This design was run with modified .lib files in place of the original ASAP7 PDK's. Gate delays, capacitances and power were changed (see the excerpt below), so these are not the results of the original ASAP7. The PDK's .lef, .gds and wire RC files are unchanged.

<file path="config.mk">
export PLATFORM = asap7
export DESIGN_NAME = hazard_ctrl
export DESIGN_NICKNAME = d
export VERILOG_FILES = /design/src/rtl/hazard_ctrl.sv
export SDC_FILE = /design/constraint.sdc
export NUM_CORES = 1
export LEC_CHECK = 0
export BC_NLDM_LIB_FILES = /design/modified/asap7sc7p5t_AO_RVT_FF_nldm_211120.lib /design/modified/asap7sc7p5t_INVBUF_RVT_FF_nldm_220122.lib /design/modified/asap7sc7p5t_OA_RVT_FF_nldm_211120.lib /design/modified/asap7sc7p5t_SIMPLE_RVT_FF_nldm_211120.lib /design/modified/asap7sc7p5t_SEQ_RVT_FF_nldm_220123.lib
export BUFFER_PORTS_ARGS = -buffer_cell BUFx2_ASAP7_75t_R
export CORE_UTILIZATION = 30
export CORNER = BC
export DETAILED_ROUTE_END_ITERATION = 10
export PLACE_DENSITY = 0.69
export SLEW_MARGIN = 30
export SYNTH_ARGS = -nofsm -noshare
export SYNTH_HDL_FRONTEND = slang
export SYNTH_SLANG_ARGS = --single-unit
</file>
<file path="constraint.sdc">
# times in ps, capacitances in fF
create_clock -name clk -period 290 [get_ports clk]
set_input_delay 29 -clock clk [delete_from_list [all_inputs] [get_ports clk]]
set_output_delay 29 -clock clk [all_outputs]
set_load 1 [all_outputs]
</file>
<file path="src/rtl/hazard_ctrl.sv">
// Pipeline hazard controller for the 5-stage RV32I core: load-use and ID-branch stalls, dmem freeze.
// Optional performance counters are compiled in with `define HAZARD_PERF_EN.
module hazard_ctrl (
  input  logic       clk,
  input  logic       rst,
  input  logic [6:0] id_opcode,
  input  logic [4:0] id_rs1,
  input  logic [4:0] id_rs2,
  input  logic       id_branch_taken,
  input  logic [4:0] ex_rd,
  input  logic       ex_reg_write,
  input  logic       ex_mem_read,
  input  logic [4:0] mem_rd,
  input  logic       mem_mem_read,
  input  logic       dmem_busy,
  output logic       pc_write,
  output logic       if_id_write,
  output logic       if_id_flush,
  output logic       id_ex_bubble,
  output logic       pipe_adv,
  output logic [1:0] hz_state
`ifdef HAZARD_PERF_EN
  ,
  output logic [31:0] perf_stall_cnt,
  output logic [31:0] perf_flush_cnt,
  output logic [31:0] perf_freeze_cnt
`endif
);

  localparam int unsigned OP_W  = 7;
  localparam int unsigned REG_W = 5;

  localparam logic [OP_W-1:0] OP_LUI   = 7'b0110111;
  localparam logic [OP_W-1:0] OP_AUIPC = 7'b0010111;
  localparam logic [OP_W-1:0] OP_JAL   = 7'b1101111;
  localparam logic [OP_W-1:0] OP_JALR  = 7'b1100111;
  localparam logic [OP_W-1:0] OP_R     = 7'b0110011;
  localparam logic [OP_W-1:0] OP_S     = 7'b0100011;
  localparam logic [OP_W-1:0] OP_B     = 7'b1100011;

  typedef enum logic [1:0] {
    ST_RUN    = 2'b00,
    ST_STALL2 = 2'b01,
    ST_FROZEN = 2'b10
  } state_t;

  state_t state, next_state, eff_state, hz_mode;
  logic   saved, saved_d;

  // Operand-use decode and register match against EX / MEM destinations
  logic uses_rs1, uses_rs2, is_br;
  logic match_ex, match_mem;
  logic need1, need2;

  assign uses_rs1 = (id_opcode != OP_LUI) && (id_opcode != OP_AUIPC) && (id_opcode != OP_JAL);
  assign uses_rs2 = (id_opcode == OP_R) || (id_opcode == OP_S) || (id_opcode == OP_B);
  assign is_br    = (id_opcode == OP_B) || (id_opcode == OP_JALR);

  assign match_ex  = (ex_rd != REG_W'(0)) &&
                     ((uses_rs1 && (id_rs1 == ex_rd)) || (uses_rs2 && (id_rs2 == ex_rd)));
  assign match_mem = (mem_rd != REG_W'(0)) &&
                     ((uses_rs1 && (id_rs1 == mem_rd)) || (uses_rs2 && (id_rs2 == mem_rd)));

  assign need2 = is_br && match_ex && ex_mem_read;
  assign need1 = (is_br && match_ex && ex_reg_write) ||
                 (is_br && match_mem && mem_mem_read) ||
                 (match_ex && ex_mem_read);

  // Leaving FROZEN resumes the saved state in the same cycle
  assign eff_state = (state == ST_FROZEN) ? (saved ? ST_STALL2 : ST_RUN) : state;

  always_ff @(posedge clk) begin
    if (rst) begin
      state <= ST_RUN;
      saved <= 1'b0;
    end else begin
      state <= next_state;
      saved <= saved_d;
    end
  end

  always_comb begin
    next_state   = ST_RUN;
    saved_d      = saved;
    hz_mode      = ST_RUN;
    pc_write     = 1'b1;
    if_id_write  = 1'b1;
    if_id_flush  = 1'b0;
    id_ex_bubble = 1'b0;
    pipe_adv     = 1'b1;
    if (rst) begin
      saved_d = 1'b0;
    end else if (dmem_busy) begin
      next_state  = ST_FROZEN;
      saved_d     = (eff_state == ST_STALL2);
      hz_mode     = ST_FROZEN;
      pc_write    = 1'b0;
      if_id_write = 1'b0;
      pipe_adv    = 1'b0;
    end else begin
      // hz_state reports the mode actually applied this cycle
      hz_mode = eff_state;
      case (eff_state)
        ST_RUN: begin
          if (need2 || need1) begin
            pc_write     = 1'b0;
            if_id_write  = 1'b0;
            id_ex_bubble = 1'b1;
            next_state   = need2 ? ST_STALL2 : ST_RUN;
          end else begin
            if_id_flush = id_branch_taken;
          end
        end
        ST_STALL2: begin
          pc_write     = 1'b0;
          if_id_write  = 1'b0;
          id_ex_bubble = 1'b1;
        end
        default: ;
      endcase
    end
  end

  assign hz_state = hz_mode;

`ifdef HAZARD_PERF_EN
  // Event counters, free-running with natural wrap
  always_ff @(posedge clk) begin
    if (rst) begin
      perf_stall_cnt  <= 32'd0;
      perf_flush_cnt  <= 32'd0;
      perf_freeze_cnt <= 32'd0;
    end else begin
      if (id_ex_bubble)       perf_stall_cnt  <= perf_stall_cnt + 32'd1;
      if (if_id_flush)        perf_flush_cnt  <= perf_flush_cnt + 32'd1;
      if (state == ST_FROZEN) perf_freeze_cnt <= perf_freeze_cnt + 32'd1;
    end
  end
`endif

endmodule
</file>
<file path="asap7_excerpts/config.mk">
# From asap7/config.mk (excerpt)
# A value set with ?= is a default, which the design's own settings replace.
export DONT_USE_CELLS          = *x1p*_ASAP7* *xp*_ASAP7*
export DONT_USE_CELLS          += SDF* ICG*
export IO_PLACER_H             ?= M4
export IO_PLACER_V             ?= M5
export PLACE_DENSITY ?= 0.60
export MIN_ROUTING_LAYER       ?= M2
export MIN_CLK_ROUTING_LAYER   ?= M4
export MAX_ROUTING_LAYER       ?= M7
</file>
<file path="asap7_excerpts/tech.lef">
# From asap7/lef/asap7_tech_1x_201209.lef (excerpt)
LAYER M2
  TYPE ROUTING ;
  DIRECTION HORIZONTAL ;
  WIDTH 0.018 ;
  PITCH 0.045 0.036 ;
END M2
LAYER M3
  TYPE ROUTING ;
  DIRECTION VERTICAL ;
  PITCH 0.036 ;
  WIDTH 0.018 ;
END M3
LAYER M4
  TYPE ROUTING ;
  DIRECTION HORIZONTAL ;
  PITCH 0.048 ;
  WIDTH 0.024 ;
END M4
LAYER M5
  TYPE ROUTING ;
  DIRECTION VERTICAL ;
  PITCH 0.048 ;
  WIDTH 0.024 ;
END M5
LAYER M6
  TYPE ROUTING ;
  DIRECTION HORIZONTAL ;
  PITCH 0.064 ;
  WIDTH 0.032 ;
END M6
LAYER M7
  TYPE ROUTING ;
  DIRECTION VERTICAL ;
  PITCH 0.064 ;
  WIDTH 0.032 ;
  TYPE ROUTING ;
  DIRECTION VERTICAL ;
END M7
# From asap7/lef/asap7sc7p5t_28_R_1x_220121a.lef (excerpt)
SITE asap7sc7p5t
  CLASS CORE ;
  SIZE 0.054 BY 0.270 ;
END asap7sc7p5t
</file>
<file path="asap7_excerpts/setRC.tcl">
# From asap7/setRC.tcl (excerpt)
# Resistance in kohm and capacitance in fF, per um of wire. Final timing uses extracted values instead.
set_layer_rc -layer M2 -resistance 4.62311E-02 -capacitance 1.84542E-01
set_layer_rc -layer M3 -resistance 3.63251E-02 -capacitance 1.53955E-01
set_layer_rc -layer M4 -resistance 2.03083E-02 -capacitance 1.89434E-01
set_layer_rc -layer M5 -resistance 1.93005E-02 -capacitance 1.71593E-01
set_layer_rc -layer M6 -resistance 1.18619E-02 -capacitance 1.76146E-01
set_layer_rc -layer M7 -resistance 1.25311E-02 -capacitance 1.47030E-01
set_wire_rc -signal -resistance 3.23151E-02 -capacitance 1.73323E-01
set_wire_rc -clock -resistance 5.13971E-02 -capacitance 1.44549E-01
</file>
<file path="asap7_excerpts/modified/cells.lib">
/* modified .lib (not the original values) */
/* An excerpt, not the whole library; the values are the modified ones that the flow read. It holds,
   for a selection of cell families, the type with the most instances after synthesis of the first
   run. Some cells of the worst setup path after layout of the first run are included. Some of that
   path's arcs have their delay table, with only the index points near the path's slews and loads.
   Where several tables fit an arc's edges, the slowest sets its delay; tables that set no delay on
   this path are left out. Further tables are examples, with their first few index points only.
   Units and nominal conditions, the same in each file, are given once. Other cells, attributes and
   tables are omitted. */
/* /design/modified/asap7sc7p5t_AO_RVT_FF_nldm_211120.lib (modified) */
library (asap7sc7p5t_AO_RVT_FF_nldm_211120) {
  delay_model : table_lookup;
  capacitive_load_unit (1,ff);
  leakage_power_unit : "1pW";
  time_unit : "1ps";
  voltage_unit : "1V";
  nom_voltage : 0.77;
  lu_table_template (delay_template_7x7_x1) {
    variable_1 : input_net_transition;
    variable_2 : total_output_net_capacitance;
  }
  cell (AOI21x1_ASAP7_75t_R) {
    area : 0.11664;
    leakage_power () {
      value : 76.753;
    }
    pin (Y) {
      direction : output;
      function : "(!A1 * !B) + (!A2 * !B)";
      timing () {
        related_pin : "B";
        timing_sense : negative_unate;
        timing_type : combinational;
        when : "(A1 * !A2)";
        cell_fall (delay_template_7x7_x1) {
          index_1 ("10, 20");
          index_2 ("0.72, 1.44, 2.88");
          values ( \
            "7.33216, 9.17792, 12.193", \
            "9.24001, 11.6317, 15.4427" \
          );
        }
      }
    }
    pin (A1) {
      direction : input;
      capacitance : 0.892649;
    }
    pin (A2) {
      direction : input;
      capacitance : 0.784634;
    }
    pin (B) {
      direction : input;
      capacitance : 0.893966;
    }
  }
}
/* /design/modified/asap7sc7p5t_INVBUF_RVT_FF_nldm_220122.lib (modified) */
library (asap7sc7p5t_INVBUF_RVT_FF_nldm_211120) {
  lu_table_template (delay_template_7x7_x1) {
    variable_1 : input_net_transition;
    variable_2 : total_output_net_capacitance;
  }
  cell (BUFx2_ASAP7_75t_R) {
    area : 0.0729;
    leakage_power () {
      value : 76.5412;
    }
    pin (Y) {
      direction : output;
      function : "A";
      timing () {
        related_pin : "A";
        timing_sense : positive_unate;
        timing_type : combinational;
        cell_rise (delay_template_7x7_x1) {
          index_1 ("5, 10, 20");
          index_2 ("2.88, 5.76");
          values ( \
            "18.0235, 22.9038", \
            "19.8515, 24.7347", \
            "23.0862, 27.9571" \
          );
        }
        cell_fall (delay_template_7x7_x1) {
          index_1 ("5, 10, 20");
          index_2 ("1.44, 2.88, 5.76");
          values ( \
            "15.9402, 18.5705, 23.111", \
            "17.8893, 20.5217, 25.0272", \
            "21.6087, 24.2515, 28.7603" \
          );
        }
      }
    }
    pin (A) {
      direction : input;
      capacitance : 0.530879;
    }
  }
  cell (INVx1_ASAP7_75t_R) {
    area : 0.04374;
    leakage_power () {
      value : 39.1394;
    }
    pin (Y) {
      direction : output;
      function : "!A";
      timing () {
        related_pin : "A";
        timing_sense : negative_unate;
        timing_type : combinational;
        cell_rise (delay_template_7x7_x1) {
          index_1 ("5, 10");
          index_2 ("0.72, 1.44, 2.88");
          values ( \
            "5.61139, 7.74504, 11.9231", \
            "7.20825, 9.56193, 13.7211" \
          );
        }
      }
    }
    pin (A) {
      direction : input;
      capacitance : 0.64953;
    }
  }
}
/* /design/modified/asap7sc7p5t_OA_RVT_FF_nldm_211120.lib (modified) */
library (asap7sc7p5t_OA_RVT_FF_nldm_211120) {
  lu_table_template (delay_template_7x7_x1) {
    variable_1 : input_net_transition;
    variable_2 : total_output_net_capacitance;
  }
  cell (OA211x2_ASAP7_75t_R) {
    area : 0.11664;
    pin (Y) {
      direction : output;
      function : "(A1 * B * C) + (A2 * B * C)";
      timing () {
        related_pin : "A1";
        timing_sense : positive_unate;
        timing_type : combinational;
        cell_fall (delay_template_7x7_x1) {
          index_1 ("5, 10, 20");
          index_2 ("1.44, 2.88");
          values ( \
            "19.6629, 22.113", \
            "20.5762, 23.0381", \
            "22.4728, 24.9199" \
          );
        }
      }
    }
    pin (A1) {
      direction : input;
      capacitance : 0.519519;
    }
    pin (A2) {
      direction : input;
      capacitance : 0.547602;
    }
    pin (B) {
      direction : input;
      capacitance : 0.419536;
    }
    pin (C) {
      direction : input;
      capacitance : 0.429371;
    }
  }
  cell (OA21x2_ASAP7_75t_R) {
    area : 0.10206;
    leakage_power () {
      value : 174.038;
    }
    pin (Y) {
      direction : output;
      function : "(A1 * B) + (A2 * B)";
    }
    pin (A1) {
      direction : input;
      capacitance : 0.593623;
    }
    pin (A2) {
      direction : input;
      capacitance : 0.62255;
    }
    pin (B) {
      direction : input;
      capacitance : 0.610868;
    }
  }
}
/* /design/modified/asap7sc7p5t_SIMPLE_RVT_FF_nldm_211120.lib (modified) */
library (asap7sc7p5t_SIMPLE_RVT_FF_nldm_250407) {
  lu_table_template (delay_template_7x7) {
    variable_1 : input_net_transition;
    variable_2 : total_output_net_capacitance;
  }
  power_lut_template (power_template_7x7) {
    variable_1 : input_transition_time;
    variable_2 : total_output_net_capacitance;
  }
  cell (AND3x1_ASAP7_75t_R) {
    area : 0.08748;
    cell_leakage_power : 79.9581;
    leakage_power () {
      value : 79.9581;
    }
    pin (Y) {
      direction : output;
      function : "(A * B * C)";
      timing () {
        related_pin : "C";
        timing_sense : positive_unate;
        timing_type : combinational;
        cell_rise (delay_template_7x7) {
          index_1 ("5, 10, 20, 40");
          index_2 ("0.72, 1.44");
          values ( \
            "13.3648, 15.3967", \
            "13.8871, 15.9154", \
            "14.822, 16.857", \
            "16.1692, 18.261" \
          );
        }
      }
      internal_power () {
        related_pin : "C";
        rise_power (power_template_7x7) {
          index_1 ("5, 10");
          index_2 ("0.72, 1.44");
          values ( \
            "0.55043, 0.565378", \
            "0.534199, 0.548986" \
          );
        }
      }
    }
    pin (A) {
      direction : input;
      capacitance : 0.489991;
    }
    pin (B) {
      direction : input;
      capacitance : 0.459335;
    }
    pin (C) {
      direction : input;
      capacitance : 0.484063;
    }
  }
  cell (AND3x2_ASAP7_75t_R) {
    area : 0.10206;
    pin (Y) {
      direction : output;
      function : "(A * B * C)";
      timing () {
        related_pin : "C";
        timing_sense : positive_unate;
        timing_type : combinational;
        cell_fall (delay_template_7x7) {
          index_1 ("10, 20");
          index_2 ("1.44, 2.88");
          values ( \
            "11.5819, 13.2516", \
            "14.0762, 15.748" \
          );
        }
      }
    }
    pin (A) {
      direction : input;
      capacitance : 0.490594;
    }
    pin (B) {
      direction : input;
      capacitance : 0.459251;
    }
    pin (C) {
      direction : input;
      capacitance : 0.484139;
    }
  }
  cell (NAND2x1_ASAP7_75t_R) {
    area : 0.08748;
    cell_leakage_power : 130.711;
    leakage_power () {
      value : 130.711;
    }
    pin (Y) {
      direction : output;
      function : "(!A) + (!B)";
      timing () {
        related_pin : "A";
        timing_sense : negative_unate;
        timing_type : combinational;
        cell_rise (delay_template_7x7) {
          index_1 ("5, 10");
          index_2 ("0.72, 1.44, 2.88");
          values ( \
            "7.21209, 9.0742, 12.6938", \
            "8.7364, 10.6096, 14.2539" \
          );
        }
      }
    }
    pin (A) {
      direction : input;
      capacitance : 0.884764;
    }
    pin (B) {
      direction : input;
      capacitance : 0.886051;
    }
  }
  cell (NOR2x1_ASAP7_75t_R) {
    area : 0.08748;
    cell_leakage_power : 55.5062;
    leakage_power () {
      value : 55.5062;
    }
    pin (Y) {
      direction : output;
      function : "(!A * !B)";
      timing () {
        related_pin : "A";
        timing_sense : negative_unate;
        timing_type : combinational;
        cell_rise (delay_template_7x7) {
          index_1 ("5, 10");
          index_2 ("0.72, 1.44, 2.88");
          values ( \
            "7.82545, 10.0042, 14.2655", \
            "9.23107, 11.4793, 15.762" \
          );
        }
      }
    }
    pin (A) {
      direction : input;
      capacitance : 1.01318;
    }
    pin (B) {
      direction : input;
      capacitance : 1.0269;
    }
  }
  cell (OR3x1_ASAP7_75t_R) {
    area : 0.08748;
    cell_leakage_power : 75.719;
    leakage_power () {
      value : 75.719;
    }
    pin (Y) {
      direction : output;
      function : "(A) + (B) + (C)";
      timing () {
        related_pin : "A";
        timing_sense : positive_unate;
        timing_type : combinational;
        cell_rise (delay_template_7x7) {
          index_1 ("5, 10");
          index_2 ("0.72, 1.44, 2.88");
          values ( \
            "8.4877, 10.2562, 13.5709", \
            "9.68337, 11.4541, 14.7752" \
          );
        }
      }
    }
    pin (A) {
      direction : input;
      capacitance : 0.542567;
    }
    pin (B) {
      direction : input;
      capacitance : 0.508945;
    }
    pin (C) {
      direction : input;
      capacitance : 0.536402;
    }
  }
  cell (XNOR2x1_ASAP7_75t_R) {
    area : 0.17496;
    pin (Y) {
      direction : output;
      function : "(A * B) + (!A * !B)";
      timing () {
        related_pin : "A";
        timing_sense : positive_unate;
        timing_type : combinational;
        when : "B";
        cell_rise (delay_template_7x7) {
          index_1 ("10, 20, 40");
          index_2 ("0.72, 1.44");
          values ( \
            "19.256, 21.0196", \
            "22.5223, 24.2899", \
            "27.0793, 28.8648" \
          );
        }
      }
    }
    pin (A) {
      direction : input;
      capacitance : 1.26092;
    }
    pin (B) {
      direction : input;
      capacitance : 1.27443;
    }
  }
  cell (XNOR2x2_ASAP7_75t_R) {
    area : 0.16038;
    cell_leakage_power : 293.293;
    leakage_power () {
      value : 293.293;
    }
    pin (Y) {
      direction : output;
      function : "(A * B) + (!A * !B)";
      internal_power () {
        related_pin : "B";
        rise_power (power_template_7x7) {
          index_1 ("5, 10");
          index_2 ("1.44, 2.88, 5.76");
          values ( \
            "1.10188, 1.11927, 1.13403", \
            "1.09136, 1.10771, 1.12337" \
          );
        }
      }
    }
    pin (A) {
      direction : input;
      capacitance : 0.81168;
    }
    pin (B) {
      direction : input;
      capacitance : 0.760755;
    }
  }
}
/* /design/modified/asap7sc7p5t_SEQ_RVT_FF_nldm_220123.lib (modified) */
library (asap7sc7p5t_SEQ_RVT_FF_nldm_220123) {
  lu_table_template (delay_template_7x7) {
    variable_1 : input_net_transition;
    variable_2 : total_output_net_capacitance;
  }
  power_lut_template (passive_power_template_7x1) {
    variable_1 : input_transition_time;
  }
  cell (DFFHQNx1_ASAP7_75t_R) {
    area : 0.2916;
    leakage_power () {
      value : 227.554;
    }
    pin (QN) {
      direction : output;
      function : "IQN";
      timing () {
        related_pin : "CLK";
        timing_sense : non_unate;
        timing_type : rising_edge;
        cell_rise (delay_template_7x7) {
          index_1 ("5, 10");
          index_2 ("0.72, 1.44");
          values ( \
            "33.7549, 37.0862", \
            "35.3278, 38.6193" \
          );
        }
      }
    }
    pin (CLK) {
      direction : input;
      capacitance : 0.51679;
      internal_power () {
        when : "(!D * !QN)";
        fall_power (passive_power_template_7x1) {
          index_1 ("5, 10, 20");
          values ( \
            "0.59125, 0.586477, 0.58223" \
          );
        }
      }
    }
    pin (D) {
      direction : input;
      capacitance : 0.615136;
    }
    ff (IQN,IQNN) {
      clocked_on : "CLK";
      next_state : "!D";
    }
  }
}
</file>
(results with the modified .lib)
; Word-level counts from Yosys, hierarchy flattened
; Index checks and enable logic that the tools add are counted.
[classes]
n_eq_ne = 13
mux = 22
n_bitwise = 2
n_reduce_logical = 26
[op_table]
columns = cell, count
row1 = 5-bit == test, 4
row2 = 1-bit 2-to-1 mux, 16
row3 = 7-bit by 6-bit == test with 1-bit output (second input constant), 2
row4 = 7-bit == test (second input constant), 2
row5 = 1-bit logical AND, 14
row6 = 5-bit nonzero test, 2
row7 = 1-bit logical OR, 8
row8 = 2-bit 2-to-1 mux, 4
row9 = 7-bit by 5-bit != test with 1-bit output (second input constant), 1
row10 = 7-bit by 6-bit != test with 1-bit output (second input constant), 1
row11 = 7-bit != test (second input constant), 1
row12 = 1-bit one-hot mux with 2 select lines, 2
row13 = 4-bit OR reduction, 1
row14 = 2-bit by 1-bit == test with 1-bit output (second input constant), 1
row15 = 2-bit == test (second input constant), 1
row16 = 2-bit zero test, 1
row17 = 1-bit inverter, 2
[totals]
reg_bits = 3
out_inout_bits = 7
wordCells = 66

; Longest topological paths before layout
; Gate-level depths: netlist of the first run.
[depth]
word_depth = 15
depth_mapped = 7
depth_no_buf = 6

; Worst setup path after synthesis of the first run
; Ideal clock, no wire load.
[synth_timing]
path_kind = input to output
from = input port id_rs1[4]
to = output port pc_write
arrival_ps = 134.8
path_slack_ps = 126.2
path_stages = 7
path_cell_list = XNOR2x2 -> AND4x1 -> AND3x1 -> AOI21x1 -> OR3x1 -> AND3x1 -> BUFx2
[synth_via]
elab_chain_len = 13
word_cells_on_any_way = 21
cone_classes = eq/ne: 2 / mux: 4 / reduce/logical: 15
[synth_lines]
columns = item, line_no
row1 = "start, declared", 7  ; input logic [4:0] id_rs1,
row2 = 5-bit == test (on tied branches), "60, 62"
row3 = 1-bit logical AND (on tied branches), "60, 62"
row4 = 1-bit logical OR (on tied branches), "60, 62"
row5 = 1-bit logical AND (on tied branches), "59, 61"
row6 = 1-bit logical AND (on tied branches), "64, 65, 66"
row7 = 1-bit logical AND (on tied branches), "65, 66"
row8 = 1-bit logical OR, 65  ; assign need1 = (is_br && match_ex && ex_reg_write) ||
row9 = 1-bit logical OR, 66  ; (is_br && match_mem && mem_mem_read) ||
row10 = 1-bit logical OR (*), 105  ; if (need2 || need1) begin
row11 = 1-bit 2-to-1 mux (*), -
row12 = 1-bit one-hot mux with 2 select lines (*), -
row13 = 1-bit 2-to-1 mux (*) (2 in series), -
row14 = "end, declared", 16  ; output logic pc_write,
; Every way passes the cells marked *; elsewhere a longest branch is shown, timed or not.

; Worst setup path in the final report of the first run
[layout_timing]
from = input port ex_rd[3]
to = output port if_id_flush
[layout_via]
elab_chain_len = 13
word_cells_on_any_way = 18
cone_classes = eq/ne: 2 / mux: 4 / reduce/logical: 12
[layout_lines]
columns = item, line_no
row1 = "start, declared", 10  ; input logic [4:0] ex_rd,
row2 = 5-bit == test, 60  ; ((uses_rs1 && (id_rs1 == ex_rd)) || (uses_rs2 && (id_rs2 == ex_rd)));
row3 = 1-bit logical AND, 60
row4 = 1-bit logical OR, 60
row5 = 1-bit logical AND (*), 59  ; assign match_ex = (ex_rd != REG_W'(0)) &&
row6 = 1-bit logical AND, "64, 65"
row7 = 1-bit logical AND, 65
row8 = 1-bit logical OR, 65
row9 = 1-bit logical OR, 66
row10 = 1-bit logical OR (*), 105
row11 = 1-bit 2-to-1 mux (*), 105
row12 = 1-bit 2-to-1 mux (*), 103  ; case (eff_state)
row13 = 1-bit 2-to-1 mux (*), 93  ; end else if (dmem_busy) begin
row14 = 1-bit 2-to-1 mux (*), 91  ; if (rst) begin
row15 = "end, declared", 18  ; output logic if_id_flush,
; Marks and branches as above.

; Use of the excerpt's cells after synthesis of the first run
[synth_cells_by_type]
columns = cell_type, count, total_area_um2
row1 = XNOR2x2, 12, 1.925
row2 = XNOR2x1, 8, 1.400
row3 = INVx1, 8, 0.350
row4 = AND3x1, 7, 0.612
row5 = OA21x2, 5, 0.510
row6 = AOI21x1, 4, 0.467
row7 = DFFHQNx1, 3, 0.875
row8 = NOR2x1, 3, 0.262
row9 = OR3x1, 3, 0.262
row10 = AND3x2, 2, 0.204
row11 = OA211x2, 1, 0.117
row12 = NAND2x1, 1, 0.087
row13 = BUFx2, 1, 0.073
row14 = other types (11), 16, 1.895
row15 = all cells, 74, 9.040

; Slew, load and delay along the final worst setup path of the first run
; With extracted wires. A load is pins plus wire; the timer also models wire resistance, so a delay can differ from the table's value at that load.
[layout_path_start]
path_kind = input to output
port_arrival_ps = 29.0
[layout_arcs]
columns = cell_type, pins, edges, wire_delay_in_ps, input_transition_ps, fanout, output_load_fF, cell_delay_ps, t_out_ps
row1 = BUFx2, A -> Y, rise -> rise, 0.0, 0.1, 3, 3.05, 16.4, 45.4
row2 = XNOR2x1, A -> Y, rise -> rise, 0.3, 14.8, 1, 0.69, 20.7, 66.4
row3 = AND3x1, C -> Y, rise -> rise, 0.1, 14.8, 1, 0.54, 13.8, 80.3
row4 = AND5x1, C -> Y, rise -> rise, 0.0, 6.2, 1, 1.08, 22.8, 103.2
row5 = AOI21x1, B -> Y, rise -> fall, 0.1, 11.0, 3, 2.02, 10.6, 113.9
row6 = OA211x2, A1 -> Y, fall -> fall, 0.1, 15.9, 2, 2.62, 23.6, 137.6
row7 = AND3x2, C -> Y, fall -> fall, 0.2, 12.7, 1, 0.58, 11.2, 149.1
row8 = BUFx2, A -> Y, fall -> fall, 0.0, 3.6, 1, 1.13, 14.8, 163.9
[layout_path_end]
arrival_ps = 164.0
t_required_ps = 261.0
path_slack_ps = 97.0

(results with the modified .lib)
==> flow_metrics.tcl, run 1 <==
set metrics [dict create \
    path_max_fanout 3 \
    hold_buffers 0 \
    start_util_pct 30.7 \
    coreArea_sq_um 29.5 \
    cts.path.max_buffers 2 \
    clkPwrFrac_pct 33.7 \
    postLayoutCellArea_sq_um 13.3 \
    cts_root_buf "BUFx2" \
    cts_tree "built" \
    top_usage_layer "M2" \
    synth_seq_cells 3 \
    finalWeightedCongestion 0.491 \
    final_antenna_net_count 0 \
    power_mw 0.0837 \
    clk_latency_ps 30 \
    skew_ps 0.841 \
    place_area_sq_um 13.0 \
    ios 41 \
    slew_headroom_pct 91.7 \
    cp.arrival_ps 164 \
    syn-num-nets 108 \
    cts_sinks 3 \
    cts_buffers 3 \
    path_clk_slew_ps 8 \
    fmax_mhz 5180 \
    dp_cells 153 \
    viasPerCell 5.27 \
    cts.htree.levels 1 \
    start_kind "primary input" \
    p_leak_nw 12.2 \
    drtIter0Drc 8 \
    min_path_type "primary input to register" \
    grt_pass1_wl_um 372 \
    grt.total_usage_pct 4.97 \
    use_m3_pct 9.41 \
    critical_path_class "primary input to output pin" \
    period_share_pct 66.5 \
    syn_area_sq_um 9.04 \
    synth_top_area_share_pct 21.3 \
    cts_resized 0 \
    status "finished, final reports clean" \
    p_sw_mw 0.0222 \
    dp_hpwl_um 203 \
    syn_avg_cell_area_sq_um 0.122 \
    synth_top_cell_by_area "XNOR2x2" \
    setup_viol 0 \
    syn-instance-count 74 \
    fin_crit_ps 193 \
    die_w_um 7.49 \
    drc 0 \
    std_cell_rows 20 \
    hold_viol_final 0 \
    vdd.ir_drop.worst_v 0.00218 \
    crit_family "simple AND/OR/NAND/NOR gates" \
    die_y_um 7.49 \
    synthFlopType "DFFHQNx1" \
    seq_area_frac_synth_pct 9.68 \
    path_buf_inv 2 \
    pwr-share-seq_pct 15.8 \
    grt_util_m4_pct 3.34 \
    powerDensity_nw_per_um2 6270 \
    wirelength_um 216 \
    critPathRequiredTime_ps 261 \
    slew_violations 0 \
    wire_per_inst_um 1.38 \
    p_int_mw 0.0614 \
    tightest_slew_ps 26.6 \
    portBuffers 40 \
    critical_path.endpoint_type "output pin" \
    combPwrFrac_pct 50.5 \
    vias 828 \
    drive_above_1_share_pct 59.8 \
    syn_to_final_growth_pct 47.6 \
    synthTopCellsByArea "XNOR2x2 (21%), XNOR2x1 (15%), DFFHQNx1 (9.7%), AND3x1 (6.8%), OA21x2 (5.6%)" \
    dr.pass1.iters 2 \
    die-area_sq_um 56.1 \
    grt_pass1_vias 881 \
    final_core_util_pct 45.3 \
    grt-ovfl-total 0 \
    grt_max_degree 8 \
    critical_path.most_common_cell "BUFx2" \
    use_m2_pct 9.49 \
    crit_path_top_delay_cell "OA211x2" \
    finalSetupTns_ps 0 \
    cts_setup_buffers 0 \
    swShare_pct 26.6 \
    rsz0062_at_grt "no" \
    nNetsFinal 152 \
    antenna-diode-count 0 \
    path_cells "BUFx2 > XNOR2x1 > AND3x1 > AND5x1 > AOI21x1 > OA211x2 > AND3x2 > BUFx2" \
    synth.distinct_cells 24 \
    ys_warn_count 1 \
    fin_cells 157 \
    max_cap_viol_count 0 \
    max_stage_delay_ps 24 \
    async_flop_share_pct 0 \
]
registers in the layout (all words and copies together), names as in the netlist:
register,count
saved,1
state,2
layout make-up:
cell class                 instances  area (sq um)
inverter                           8         0.350
tap                               40          1.17
timing repair buffer              40          2.92
clock buffer                       4         0.292
fill                             168          16.1
multi-input combinational         62          7.74
sequential                         3         0.875
cell usage in the layout, fill, tap and decap left out:
| master | instances |
|---|---|
| AND2x2 | 2 |
| AND3x1 | 7 |
| AND3x2 | 2 |
| AND4x1 | 3 |
| AND4x2 | 1 |
| AND5x1 | 3 |
| AND5x2 | 1 |
| AO21x1 | 1 |
| AOI21x1 | 4 |
| BUFx2 | 44 |
| DFFHQNx1 | 3 |
| INVx1 | 8 |
| NAND2x1 | 1 |
| NOR2x1 | 3 |
| NOR2x2 | 1 |
| OA211x2 | 1 |
| OA21x2 | 5 |
| OAI21x1 | 1 |
| OR2x2 | 1 |
| OR3x1 | 3 |
| OR4x1 | 1 |
| OR5x1 | 1 |
| XNOR2x1 | 8 |
| XNOR2x2 | 12 |
power by group through the flow:
stage | clock network (mW) | registers (mW) | logic [mW]
6_report | 0.0282 | 0.0132 | 0.0423
5_1_grt | 0.0300 | 0.0132 | 0.0441
4_1_cts | 0.0285 | 0.0132 | 0.0425
3_5_place_dp | 0 | 0.0135 | 0.0424
3_3_place_gp | 0 | 0.0135 | 0.0421
2_1_floorplan | 0 | 0.0134 | 0.0237
cells in the mapped netlist, drive strengths merged (2+ instances only):
| master | number |
|---|---|
| XNOR2 | 20 |
| AND3 | 9 |
| INV | 8 |
| OA21 | 5 |
| AND4 | 4 |
| AND5 | 4 |
| AOI21 | 4 |
| NOR2 | 4 |
| DFFHQN | 3 |
| OR3 | 3 |
| AND2 | 2 |
final timing paths:
| kind | start | to | slack, ps | depth (start not counted) |
|---|---|---|---|---|
| worst max-delay path | ex_rd[3] | if_id_flush | 97 | 8 |
| worst min register to register | saved$_SDFFE_PP0P_ | saved$_SDFFE_PP0P_ | 52 | 2 |
| worst max register to register | state[0]$_SDFF_PP0_ | saved$_SDFFE_PP0P_ | 189 | 4 |
| worst min-delay path | ex_mem_read | state[0]$_SDFF_PP0_ | 14 | 2 |
cells by family after synthesis:
logic type / count (synthesis) / synth area share [%]
AND/OR/NAND/NOR: 30 / 34.5
XOR/XNOR: 20 / 36.8
flip-flops: 3 / 9.68
buffers and inverters: 9 / 4.68
AO/OA/AOI/OAI: 12 / 14.4
metal layers:
metal	share of wire [%]	wire, um
M7	0	0
M6	0	0
M5	4.6	10
M4	15	32
M3	44	95
M2	36	78
through the flow:
step                hold slack, ps  setup slack [ps]
finish                        14.2              97.0
global route                  12.5              92.6
CTS                           13.7              96.2
detailed placement            45.3              96.2
global placement              45.2              96.8
floorplan                     29.1               126
Note: power is estimated with default switching activity, not from simulation.
==> run 2: changes to the inputs <==
==> constraint.sdc (replaced) <==
# times in ps, capacitances in fF
create_clock -name clk -period 190 [get_ports clk]
set_input_delay 19 -clock clk [delete_from_list [all_inputs] [get_ports clk]]
set_output_delay 19 -clock clk [all_outputs]
set_load 1 [all_outputs]
(results with the modified .lib)
==> run 2 against run 1 <==
Compared with the run above:
- sequential power grew 52%
- count of clock-buffer cells in the layout is the same
- register-to-register slack lost 99 ps
- worst hold slack lost 9.9 ps
- via count shrank 3.1%
- highest routed layer unchanged
==> flow_metrics.tcl, run 2 (synthesis results as in run 1) <==
set metrics [dict create \
    fmax_mhz 5770 \
    m4_length_um 29 \
    grt_pass1_wl_um 371 \
    wirelength_um 212 \
    nNetsFinal 152 \
    cts_buffers 3 \
    route.m3.wl_um 93 \
    place_area_sq_um 13.0 \
    coreArea_sq_um 29.5 \
    cts_setup_buffers 0 \
    grt-ovfl-total 0 \
    wire_per_inst_um 1.35 \
    place_ws_ps 16.2 \
    start_kind "primary input" \
    skew_ps 0.752 \
    final_core_util_pct 45.3 \
    power_mw 0.128 \
    grt_max_degree 8 \
    period_share_pct 91.2 \
    max_cap_viol_count 0 \
    portBuffers 40 \
    hold_buffers 0 \
    antenna-diode-count 0 \
    die_y_um 7.49 \
    vdd.ir_drop.worst_v 0.00340 \
    vias 802 \
    start_util_pct 30.7 \
    path_clk_slew_ps 8 \
    path_max_fanout 3 \
    ios 41 \
    cts_sinks 3 \
    cp.arrival_ps 154 \
    critical_path.endpoint_type "output pin" \
    m2_length_um 79 \
    fin_crit_ps 173 \
    cts_root_buf "BUFx2" \
    final_antenna_net_count 0 \
    hold_viol_final 0 \
    cts.htree.levels 1 \
    grt.total_usage_pct 4.95 \
    syn_to_final_growth_pct 47.6 \
    drc 0 \
    die-area_sq_um 56.1 \
    min_path_type "primary input to register" \
    cts.path.max_buffers 2 \
    dp_hpwl_um 202 \
    top_layer_used "M5" \
    largest_registers "state x2, saved x1" \
    std_cell_rows 20 \
    tightest_slew_ps 26.0 \
    setup_viol 0 \
    critical_path_class "primary input to output pin" \
    drive_above_1_share_pct 59.8 \
    die_w_um 7.49 \
    regMostFlops "state" \
    clk_latency_ps 30 \
    layout_commonest_cell "BUFx2" \
    powerDensity_nw_per_um2 9570 \
    cts_resized 0 \
    viasPerCell 5.11 \
    final_cell_mix "BUFx2 (44), XNOR2x2 (12), INVx1 (8), XNOR2x1 (8), AND3x1 (7)" \
    p_leak_nw 12.2 \
    critPathRequiredTime_ps 171 \
    finalSetupTns_ps 0 \
    reg2reg_slack_ps 91 \
    slew_violations 0 \
    cts_tree "built" \
    hold_slack_ps 4.23 \
    finalWeightedCongestion 0.491 \
    dp_cells 153 \
    grt_pass1_vias 898 \
    dr.pass1.iters 2 \
    largest_reg_flops 2 \
    rsz0062_at_grt "no" \
    slew_headroom_pct 91.9 \
    status "finished, final reports clean" \
    postLayoutCellArea_sq_um 13.3 \
    drtIter0Drc 5 \
    fin_cells 157 \
    worst_slack_ps 16.6 \
]
==> run 2: cell counts in the layout (fill, tap and decap cells not counted) <==
No cell type changed its count.
==> run 2: final cells by class <==
class	instances	area, sq um
Fill cell	168	16.1
Tap cell	40	1.17
Timing Repair Buffer	40	2.92
Multi-Input combinational cell	62	7.74
Clock buffer	4	0.292
Sequential cell	3	0.875
Inverter	8	0.350
==> run 2: power breakdown <==
group / total (mW) / switching [mW] / internal (mW)
Clock: 0.0430 / 0.0116 / 0.0314
Sequential: 0.0201 / 0.000457 / 0.0197
Combinational: 0.0645 / 0.0218 / 0.0427
==> run 2: layer usage <==
metal  vias up  GRT usage [%]
M4          11           3.34
M2         398           9.75
M5           0           2.15
M7           -              0
M1         336              -
M6           0              0
M3          57           9.19
==> run 2: final timing paths <==
kind | cells after the start | start | end
hold reg to reg | 2 | saved$_SDFFE_PP0P_ | saved$_SDFFE_PP0P_
setup / recovery | 8 | ex_rd[3] | if_id_flush
hold / removal | 2 | ex_mem_read | state[0]$_SDFF_PP0_
setup reg to reg | 4 | state[0]$_SDFF_PP0_ | saved$_SDFFE_PP0P_
==> run 2: worst max-delay path, cell delays in order <==
cell and delay (ps):
BUFx2 16, XNOR2x1 21, AND3x1 14, AND5x1 23
AOI21x1 11, OA211x2 24, AND3x2 11, BUFx2 15
==> run 3: changes to the inputs <==
--- a/config.mk
+++ b/config.mk
@@ -5,12 +5,14 @@
 export SDC_FILE = /design/constraint.sdc
 export NUM_CORES = 1
 export LEC_CHECK = 0
+export ABC_AREA = 1
 export BC_NLDM_LIB_FILES = /design/modified/asap7sc7p5t_AO_RVT_FF_nldm_211120.lib /design/modified/asap7sc7p5t_INVBUF_RVT_FF_nldm_220122.lib /design/modified/asap7sc7p5t_OA_RVT_FF_nldm_211120.lib /design/modified/asap7sc7p5t_SIMPLE_RVT_FF_nldm_211120.lib /design/modified/asap7sc7p5t_SEQ_RVT_FF_nldm_220123.lib
 export BUFFER_PORTS_ARGS = -buffer_cell BUFx2_ASAP7_75t_R
+export CORE_MARGIN = 2.5
 export CORE_UTILIZATION = 30
 export CORNER = BC
 export DETAILED_ROUTE_END_ITERATION = 10
-export PLACE_DENSITY = 0.69
+export PLACE_DENSITY = 0.67
 export SLEW_MARGIN = 30
 export SYNTH_ARGS = -nofsm -noshare
 export SYNTH_HDL_FRONTEND = slang
(results with the modified .lib)
==> run 3 against run 2 <==
Compared with the run above:
- synthesized cell count up 31%
- setup slack worse by 3.4 ps
- largest cell class unchanged
- first-iteration DRC count rose to 4.0 times the previous value
- count of clock-buffer cells in the layout unchanged
- non-clock buffer count unchanged
- largest power group unchanged
- clock skew up 0.25 ps
- combinational power up 12%
- sequential share of layout area down 0.78 points
==> flow_metrics.tcl, run 3 <==
set metrics [dict create \
    status "finished, final reports clean" \
    grt-ovfl-total 0 \
    fin_cells 181 \
    synthFlopType "DFFHQNx1" \
    hold_viol_final 0 \
    die_y_um 11.0 \
    wirelength_um 289 \
    max_stage_delay_ps 40 \
    cp.arrival_ps 158 \
    vdd.ir_drop.worst_v 0.00194 \
    drive_above_1_share_pct 48.9 \
    synthTopCellsByArea "XNOR2x1 (19%), NAND2x1 (14%), DFFHQNx1 (8.1%), NOR2x1 (6.4%), AND2x2 (5.6%)" \
    crit_family "compound AO/OA/AOI/OAI gates" \
    crit_path_top_delay_cell "DFFHQNx1" \
    cts_setup_buffers 0 \
    largest_reg_flops 2 \
    grt_pass1_wl_um 442 \
    reg2reg_slack_ps 70 \
    period_share_pct 93.1 \
    grt.total_usage_pct 2.85 \
    startpoint "state[1]$_SDFF_PP0_" \
    synth_top_area_share_pct 19.3 \
    ys_warn_count 1 \
    grt_pass1_vias 944 \
    power_mw 0.135 \
    layout_commonest_cell "BUFx2" \
    grt_max_degree 6 \
    synth_top_cell_by_area "XNOR2x1" \
    antenna-diode-count 0 \
    fmax_mhz 5660 \
    critical_path_class "register to output pin" \
    critPathRequiredTime_ps 171 \
    path_clk_slew_ps 9 \
    seq_area_frac_synth_pct 8.05 \
    cts_tree "built" \
    cts.htree.levels 1 \
    dp_hpwl_um 281 \
    synth_most_common_cell "NAND2x1" \
    syn_area_sq_um 10.9 \
    slew_violations 0 \
    fillCellCount 171 \
    die-area_sq_um 121 \
    hold_buffers 0 \
    grt_util_m4_pct 3.30 \
    syn-num-nets 131 \
    critical_path.most_common_cell "AOI21x1" \
    synth.top_cells.by_count "NAND2x1 (18), XNOR2x1 (12), INVx1 (8), NOR2x1 (8)" \
    cts_root_buf "BUFx2" \
    vias 899 \
    use_m2_pct 5.30 \
    final_cell_mix "BUFx2 (44), NAND2x1 (18), XNOR2x1 (12)" \
    fin_crit_ps 177 \
    synth.distinct_cells 25 \
    slew_headroom_pct 90.8 \
    largest_registers "state x2, saved x1" \
    cts.path.max_buffers 2 \
    viasPerCell 4.97 \
    min_path_type "primary input to register" \
    path_buf_inv 2 \
    p_leak_nw 14.1 \
    coreArea_sq_um 33.7 \
    syn-instance-count 97 \
    powerDensity_nw_per_um2 8940 \
    finalWeightedCongestion 0.497 \
    wire_per_inst_um 1.60 \
    die_w_um 11.0 \
    finalSetupTns_ps 0 \
    drc 0 \
    critical_path.endpoint_type "output pin" \
    use_m3_pct 4.44 \
    start_util_pct 32.3 \
    regMostFlops "state" \
    synth_seq_cells 3 \
    syn_avg_cell_area_sq_um 0.112 \
    syn_to_final_growth_pct 39.5 \
    ios 41 \
    cts_buffers 3 \
    min_from "dmem_busy" \
    final_antenna_net_count 0 \
    cts_sinks 3 \
    max_cap_viol_count 0 \
    drtIter0Drc 20 \
    nNetsFinal 174 \
    cts_resized 0 \
    clk_latency_ps 30 \
    start_kind "register" \
    timing.rr.start "state[1]$_SDFF_PP0_" \
    async_flop_share_pct 0 \
    setup_viol 0 \
    dr.pass1.iters 2 \
    path_max_fanout 4 \
    path_cells "INVx1 > AO21x1 > AOI21x1 > NAND2x1 > AOI21x1 > BUFx2" \
    rsz0062_at_grt "no" \
    top_usage_layer "M2" \
    tightest_slew_ps 29.4 \
    dp_cells 177 \
    portBuffers 40 \
    skew_ps 1.01 \
    std_cell_rows 21 \
]
[run 3: cell count changes in the layout (fill, tap and decap cells not counted), sizes merged, moves of 5 or more]
cell	before	now
NOR2	4	9
OR2	1	6
XNOR2	20	12
NAND2	1	21
OA21	5	0
AND2	2	8
[run 3: power breakdown]
group          switching, mW  internal [mW]
Combinational         0.0298         0.0423
Sequential          0.000307         0.0197
Clock                 0.0120         0.0314
Total                 0.0420         0.0934
[run 3: per-stage QoR]
| step | hold WS [ps] | instance area, sq um | util (%) | setup slack [ps] |
|---|---|---|---|---|
| floorplan | 21.0 | 10.9 | - | 49.9 |
| global placement | 37.1 | 14.9 | 44.1 | 25.7 |
| detailed placement | 37.6 | 14.9 | 44.1 | 24.7 |
| CTS | 5.38 | 15.1 | 45.0 | 12.7 |
| global route | 4.70 | 15.1 | 45.0 | 5.79 |
| finish | 5.89 | 15.1 | 45.0 | 13.2 |
[run 3: metal layers]
| layer | vias to the layer above | wire length, um |
|---|---|---|
| M7 | - | 0 |
| M6 | 0 | 0 |
| M5 | 0 | 22 |
| M4 | 12 | 54 |
| M3 | 57 | 103 |
| M2 | 454 | 108 |
| M1 | 376 | - |
[run 3: worst paths after layout]
check | to | cells past startpoint
max | pc_write | 6
min | state[1]$_SDFF_PP0_ | 2
max reg2reg | state[0]$_SDFF_PP0_ | 5
min reg2reg | saved$_SDFFE_PP0P_ | 2
[run 3: cell families (layout without fill, tap and decap cells)]
logic type / Yosys count / after routing / share of synthesized area, %
flops: 3 / 3 / 8.05
compound gates: 9 / 9 / 9.13
simple gates: 61 / 61 / 57.9
buf+inv: 12 / 54 / 5.64
xor+xnor: 12 / 12 / 19.3
[run 3: final cells by class]
cell class | instances | area, sq um | area share (%)
inverters | 10 | 0.467 | 3.08
multi-input cells | 82 | 9.37 | 61.9
well taps | 42 | 1.22 | 8.08
clock buffers | 4 | 0.292 | 1.92
repair buffers | 40 | 2.92 | 19.2
flip-flops and latches | 3 | 0.875 | 5.77
